===== src/rtl/mem_port_arbiter.sv =====
// Arbitrates a single memory data port between the CPU MEM stage and a DMA
// requester. CPU has priority until DMA has been blocked STARVE_MAX cycles.
// Memory read data returns one cycle after MEM_RDEN2; only IDLE issues accesses.
module mem_port_arbiter #(
    parameter int unsigned STARVE_MAX = 4
) (
    input  logic        clk,
    input  logic        RESET,
    input  logic        cpu_req,
    input  logic        cpu_we,
    input  logic [31:0] cpu_addr,
    input  logic [31:0] cpu_wdata,
    input  logic [1:0]  cpu_size,
    input  logic        cpu_sign,
    output logic [31:0] cpu_rdata,
    output logic        cpu_stall,
    input  logic        dma_req,
    input  logic        dma_we,
    input  logic [31:0] dma_addr,
    input  logic [31:0] dma_wdata,
    output logic        dma_gnt,
    output logic        dma_rvalid,
    output logic [31:0] dma_rdata,
    output logic        MEM_RDEN2,
    output logic        MEM_WE2,
    output logic [31:0] MEM_ADDR2,
    output logic [31:0] MEM_DIN2,
    output logic [1:0]  MEM_SIZE,
    output logic        MEM_SIGN,
    input  logic [31:0] MEM_DOUT2
);

    localparam int unsigned CNT_W = 4;

    typedef enum logic [1:0] {
        IDLE   = 2'd0,
        CPU_RD = 2'd1,
        DMA_RD = 2'd2
    } state_t;

    state_t           state;
    state_t           state_next;
    logic [CNT_W-1:0] starve_cnt;
    logic             starved;
    logic             dma_issue;

    assign starved = (starve_cnt == CNT_W'(STARVE_MAX));

    // State register; reset aborts any outstanding read.
    always_ff @(posedge clk or posedge RESET) begin
        if (RESET) begin
            state <= IDLE;
        end else begin
            state <= state_next;
        end
    end

    // Count consecutive blocked DMA request cycles, saturating at STARVE_MAX.
    always_ff @(posedge clk or posedge RESET) begin
        if (RESET) begin
            starve_cnt <= '0;
        end else if (!dma_req || dma_issue) begin
            starve_cnt <= '0;
        end else if (!starved) begin
            starve_cnt <= starve_cnt + CNT_W'(1);
        end
    end

    // Arbitration, next state and port outputs; everything forced low in reset.
    always_comb begin
        state_next = state;
        dma_issue  = 1'b0;
        cpu_rdata  = '0;
        cpu_stall  = 1'b0;
        dma_gnt    = 1'b0;
        dma_rvalid = 1'b0;
        dma_rdata  = '0;
        MEM_RDEN2  = 1'b0;
        MEM_WE2    = 1'b0;
        MEM_ADDR2  = '0;
        MEM_DIN2   = '0;
        MEM_SIZE   = '0;
        MEM_SIGN   = 1'b0;
        if (!RESET) begin
            case (state)
                IDLE: begin
                    if (dma_req && (!cpu_req || starved)) begin
                        dma_issue = 1'b1;
                        dma_gnt   = 1'b1;
                        MEM_WE2   = dma_we;
                        MEM_RDEN2 = !dma_we;
                        MEM_ADDR2 = dma_addr;
                        MEM_DIN2  = dma_wdata;
                        MEM_SIZE  = 2'b10;
                        cpu_stall = cpu_req;
                        if (!dma_we) begin
                            state_next = DMA_RD;
                        end
                    end else if (cpu_req) begin
                        MEM_WE2   = cpu_we;
                        MEM_RDEN2 = !cpu_we;
                        MEM_ADDR2 = cpu_addr;
                        MEM_DIN2  = cpu_wdata;
                        MEM_SIZE  = cpu_size;
                        MEM_SIGN  = cpu_sign;
                        cpu_stall = !cpu_we;
                        if (!cpu_we) begin
                            state_next = CPU_RD;
                        end
                    end
                end
                CPU_RD: begin
                    cpu_rdata  = MEM_DOUT2;
                    state_next = IDLE;
                end
                DMA_RD: begin
                    dma_rvalid = 1'b1;
                    dma_rdata  = MEM_DOUT2;
                    cpu_stall  = cpu_req;
                    state_next = IDLE;
                end
                default: begin
                    state_next = IDLE;
                end
            endcase
        end
    end

endmodule


===== config.mk =====
export PLATFORM = asap7
export DESIGN_NAME = mem_port_arbiter
export DESIGN_NICKNAME = d
export VERILOG_FILES = /design/src/rtl/mem_port_arbiter.sv
export SDC_FILE = /design/constraint.sdc
export NUM_CORES = 1
export LEC_CHECK = 0
export ABC_AREA = 1
export BUFFER_PORTS_ARGS = -buffer_cell BUFx4_ASAP7_75t_R
export CORE_MARGIN = 1.2
export CORE_UTILIZATION = 30
export CORNER = TC
export DETAILED_ROUTE_END_ITERATION = 8
export PLACE_DENSITY = 0.79
export SLEW_MARGIN = 40
export SYNTH_ARGS = -nofsm -noshare
export SYNTH_HDL_FRONTEND = slang
export SYNTH_SLANG_ARGS = --single-unit

===== constraint.sdc =====
# times in ps, capacitances in fF
create_clock -name clk -period 357 [get_ports clk]
set_input_delay 35.7 -clock clk [delete_from_list [all_inputs] [get_ports clk]]
set_output_delay 35.7 -clock clk [all_outputs]
set_load 2 [all_outputs]

==> results.cfg, run 1 <==
[worst_setup_path]
reg2regPathDepth = 9
slowest_delay_ps = 71
crit_family = buffers and inverters
cpMaxStageDelayCell = DFFASRHQNx1
worst_setup_path_start_kind = flop
crit_type = reg -> out
cp_cell_sequence = INVx2, NAND2x1, OAI21x1, AOI21x1, NAND2x2, BUFx6f, BUFx12f, NOR2x1, AO21x1, BUFx4
worstPathRequired_ps = 321
cp_num_cells = 10
critPathBufInv = 4
cp.arrival_ps = 324
critPathCaptureType = primary output
crit_path_max_fanout = 8

[final_layout]
syn2layout_area_growth_pct = 127
drive_above_1_share = 0.610
fill_cells = 549
layout.nets = 838
diodes = 0
final_core_util = 0.704
final_common_cell = BUFx4
fin_cells = 739
final_cell_mix = BUFx4 (273), INVx1 (74), AO21x1 (65)

[sta]
max-slew-margin-rel = 0.664
fin_tns_setup_ps = -12.1
tightestPinTransition_ps = 108
fmax_mhz = 2780
rsz0062_at_grt = true
slew_viol_final = 0
whs_ps = 31.9
setup_ws_ps = -2.39
setup_viol = 17
finalHoldViolCount = 0
fin_crit_sh = 1.01
min_period_ps = 359
fin_worst_skew_ps = 1.51

[routing]
dr_wl_m4_um = 286
ant_nets = 0
finalWirelength_mm = 1.59
viasPerCell = 5.84
routed-via-count = 4315
drt-pass1-iter-count = 3
wl_m3_um = 672
wire_per_inst_um = 2.15
drtIter0Drc = 38
drc = 0
drt-m2-wl_um = 448

[placement]
post-place-ws_ps = 32.3
dp_hpwl_mm = 1.31
io_buffer_count = 304
dp_cells = 714
place.gp.congestion = 0.576

[floorplan]
row_count = 36
chipWidth_um = 12.4
io_pins = 305
dieArea_um2 = 154
start_util = 0.310
die_y_um = 12.4
core-area_um2 = 96.6

[outcome]
status = finished with violations
violations = negative setup slack

[power_and_ir_drop]
cellLeakagePower_uw = 0.0862
p_per_area_nw_per_um2 = 5580
ir_worst_vdd_mv = 1.93

[min_path]
hold_class = in -> reg
holdPathStages = 2

[synth]
ys_top_cells_by_area = NOR2x1 (22%), AO21x1 (19%), AND3x1 (11%)
syn_inst = 349
synthesis.area_um2 = 29.9
synth.top_cell.area_share = 0.216
yosys_warnings = 1
avgSynthCellArea_um2 = 0.0858
synth_cell_type_count = 22
ys_seq_area_frac = 0.0759
yosysTopAreaCell = NOR2x1
ys_ff_latch = 6

[clocking]
cts_tree = done
clock_latency_ps = 36
clock-sinks = 6
htreeDepth = 1
cts-buffers-inserted = 3
cts-root-buf = BUFx2
clk_pin_slew_ps = 13
cts.path.max_buffers = 2

[grt]
grt_usage = 0.109
grt_max_degree = 44
grt_pass1_wl_mm = 2.13
overflow = 0
grt_pass1_vias = 4073

[job]
maxCapViolations = 0
timing repair:
action                     CTS  global route
resized for setup            7            86
setup buffers                2            13
setup endpoints to repair   59            62
hold buffers                 0             0
cloned                       1             6
pin swaps                    1             5
synth_stat cells:
cell type,instances
AOI211x1,1
AND2x2,33
BUFx6f,6
AOI21x1,4
NAND2x2,1
AND4x1,1
BUFx3,2
OAI21x1,4
NAND2x1,10
TIEHIx1,1
DFFASRHQNx1,6
NOR2x1,74
BUFx2,18
INVx2,1
OAI22x1,3
AND3x1,39
XOR2x2,2
AO21x1,65
OA21x2,2
INVx1,74
NOR3x1,1
NAND3x1,1
through the flow:
step	power (µW)	cell area, µm²
after floorplan	182	30.2
after global placement	322	62.1
after detailed placement	323	62.1
after CTS	343	62.8
after global routing	395	68.0
final	379	68.0
worst paths after layout:
path | from | endpoint | slack, ps
setup / recovery | starve_cnt[2] | MEM_ADDR2[22] | -2
max in group asynchronous | RESET | starve_cnt[3] | 271
min in group asynchronous | RESET | starve_cnt[0] | 55
hold reg to reg | starve_cnt[0] | starve_cnt[0] | 89
hold / removal | dma_req | starve_cnt[0] | 32
setup reg to reg | starve_cnt[2] | starve_cnt[1] | 72
per-layer routing:
layer / global-route usage / vias to the layer above / share of wire
M7: 0 / - / 0
M6: 0 / 0 / 0
M5: 0.0635 / 0 / 0.11
M4: 0.0812 / 170 / 0.18
M3: 0.199 / 429 / 0.42
M2: 0.198 / 2015 / 0.28
M1: - / 1701 / -
report_power, final:
part           internal, µW  total (µW)  leakage, µW  switching, µW
logic                   189         341       0.0851            152
registers              19.0        22.5     0.000931           3.57
clock network          8.52        15.7     0.000205           7.16
registers in the layout, indices dropped and copies added (netlist names):
name	cells
starve_cnt	4
state	2
logic make-up (layout without fill, tap and decap cells):
logic type,after synthesis,in the layout,synth area share
XOR/XNOR,2,2,0.0107
other,1,6,0.00146
flip-flops,6,6,0.0759
AO/OA/AOI/OAI,79,79,0.248
AND/OR/NAND/NOR,160,160,0.475
buffers and inverters,101,414,0.189
final cells by class:
type,instances,area (µm²),share of cell area
Tap cell,72,2.10,0.0309
Tie cell,6,0.262,0.00386
Inverter,75,3.30,0.0485
Clock buffer,3,0.219,0.00322
Multi-Input combinational cell,241,23.7,0.348
Sequential cell,6,2.27,0.0335
Timing Repair Buffer,336,36.2,0.532
Note: power is estimated with default switching activity, not from simulation.
==> run 2, diff against run 1 <==
--- a/config.mk
+++ b/config.mk
@@ -11,7 +11,7 @@
 export CORE_UTILIZATION = 30
 export CORNER = TC
 export DETAILED_ROUTE_END_ITERATION = 8
-export PLACE_DENSITY = 0.79
+export PLACE_DENSITY = 0.83
 export SLEW_MARGIN = 40
 export SYNTH_ARGS = -nofsm -noshare
 export SYNTH_HDL_FRONTEND = slang
==> run 2 against run 1 <==
The flow still finishes with violations (negative setup slack). Clock-buffer cell count unchanged. Flip-flop and latch count stayed put. Register-to-register slack got worse by 15 ps. Hold slack improved by 1.4 ps. Global-route usage barely moved. Critical endpoint is now MEM_DIN2[4]. Largest power group unchanged.
==> results.cfg, run 2 (synthesis results as in run 1) <==
[final_layout]
fill_cells = 507
syn2layout_area_growth_pct = 127
largest_reg_flops = 4
largest-register = starve_cnt
layout.nets = 844
drive_above_1_share = 0.593
final_common_cell = BUFx4
final_cell_mix = BUFx4 (296), INVx1 (74), AO21x1 (65)
diodes = 0
fin_area_um2 = 68.0
largestRegisters = starve_cnt: 4 flops, state: 2 flops

[floorplan]
io_pins = 305
die_y_um = 12.4
dieArea_um2 = 154
row_count = 36
start_util = 0.310
chipWidth_um = 12.4
core-area_um2 = 96.6

[routing]
ant_nets = 0
drtIter0Drc = 105
routed-via-count = 4396
finalWirelength_mm = 1.63
wire_per_inst_um = 2.19
drc = 0
drt-pass1-iter-count = 4
viasPerCell = 5.90

[worst_setup_path]
worstPathRequired_ps = 321
crit_type = reg -> out
critPathCaptureType = primary output
worst_setup_path_start_kind = flop
rrSetupSlack_ps = 57
r2r-start = state[1]
rr_endpoint = starve_cnt[1]
crit_path_max_fanout = 12
reg2regPathDepth = 9
cp.arrival_ps = 321

[grt]
grt_max_degree = 66
grt_usage = 0.109
grt_pass1_wl_mm = 2.13
grt_pass1_vias = 4138
overflow = 0

[clocking]
htreeDepth = 1
cts_tree = done
cts-buffers-inserted = 3
cts.path.max_buffers = 2
clock-sinks = 6
clock_latency_ps = 37
cts-root-buf = BUFx2
hold_buffers = 0
clk_pin_slew_ps = 12

[sta]
max-slew-margin-rel = 0.607
setup_ws_ps = -0.162
fin_crit_sh = 1.00
fmax_mhz = 2800
tightestPinTransition_ps = 126
whs_ps = 33.3
fin_worst_skew_ps = 2.14
finalHoldViolCount = 0
slew_viol_final = 0
min_period_ps = 357
rsz0062_at_grt = true
setup_viol = 1

[min_path]
holdPathStages = 2
hold_class = in -> reg
hp-start = dma_req
holdPathEnd = starve_cnt[0]

[power_and_ir_drop]
seq_power_share = 0.061
p_sw_uw = 162
ir_worst_vdd_mv = 1.83
switching_share = 0.426
intPower_uw = 218
p_per_area_nw_per_um2 = 5580
p_clk_frac = 0.042
pwr-share-comb = 0.897
cellLeakagePower_uw = 0.0875

[placement]
place.gp.congestion = 0.597
dp_hpwl_mm = 1.31
placement.cell_area_um2 = 61.9
io_buffer_count = 304

[outcome]
violations = negative setup slack
status = finished with violations

[job]
maxCapViolations = 0
-- run 2: cell count changes in the layout (fill, tap and decap cells not counted) --
cell and change:
BUFx10 -1, BUFx3 +2, BUFx6f +3, BUFx4 +23
BUFx4f -23, NAND3x1 -1, NAND3x2 +1, NOR2x1 +15
BUFx16f +2, NOR2x2 -15
-- run 2: area by class of cell --
type | instances | area (µm²) | share of cell area
Sequential cell | 6 | 2.27 | 0.0335
Timing Repair Buffer | 342 | 36.9 | 0.543
Multi-Input combinational cell | 241 | 22.9 | 0.337
Clock buffer | 3 | 0.219 | 0.00322
Tie cell | 6 | 0.262 | 0.00386
Inverter | 75 | 3.30 | 0.0485
Tap cell | 72 | 2.10 | 0.0309
-- run 2: through the flow --
stage / utilization / setup WS, ps / std cells / total power [µW] / TNS [ps]
2_1_floorplan: - / 52.7 / 354 / 182 / 0
3_3_place_gp: 0.641 / 28.5 / 713 / 321 / 0
3_5_place_dp: 0.641 / 25.9 / 713 / 324 / 0
4_1_cts: 0.644 / -4.39 / 716 / 341 / -49.3
5_1_grt: 0.704 / -13.7 / 745 / 394 / -536
6_report: 0.704 / -0.162 / 745 / 379 / -0.162
-- run 2: worst max path at each step --
| stage | start | endpoint | slack [ps] |
|---|---|---|---|
| 6_report | starve_cnt[2] | MEM_DIN2[4] | -0.2 |
| 3_5_place_dp | starve_cnt[2] | MEM_ADDR2[2] | 26 |
| 5_1_grt | starve_cnt[2] | MEM_DIN2[4] | -14 |
| 2_1_floorplan | state[0] | MEM_ADDR2[0] | 53 |
| 4_1_cts | starve_cnt[2] | MEM_DIN2[13] | -4 |
| 3_3_place_gp | starve_cnt[2] | MEM_DIN2[13] | 29 |
-- run 2: repair_timing --
item                                    in CTS  in global routing
cloned                                       0                 11
setup buffers                                0                 18
endpoints found under the setup margin      44                 64
resized for setup                            3                 65
pin swaps                                    0                  5
-- run 2: worst max-delay path: stages, from the launching register on --
cell and delay (ps):
DFFASRHQNx1 69, INVx2 16, NAND2x1 14, OAI21x1 24, AOI21x1 23, NAND2x2 26, BUFx3 27, BUFx12f 21
NOR2x1 12, AO21x1 23, BUFx4 27
-- run 2: power by group through the flow --
stage,registers [µW],clock network [µW],logic (µW)
floorplan,24.7,0,157
global placement,23.4,0,297
detailed placement,23.5,0,300
CTS,23.2,16.4,302
global route,23.3,17.4,354
finish,23.0,16.0,341
-- run 2: routing by layer --
layer  up-vias  GRT usage  wire length, µm
M1        1712          -                -
M6           0          0                0
M2        2083      0.202              493
M3         410      0.198              679
M7           -          0                0
M4         187     0.0666              261
M5           4     0.0748              196
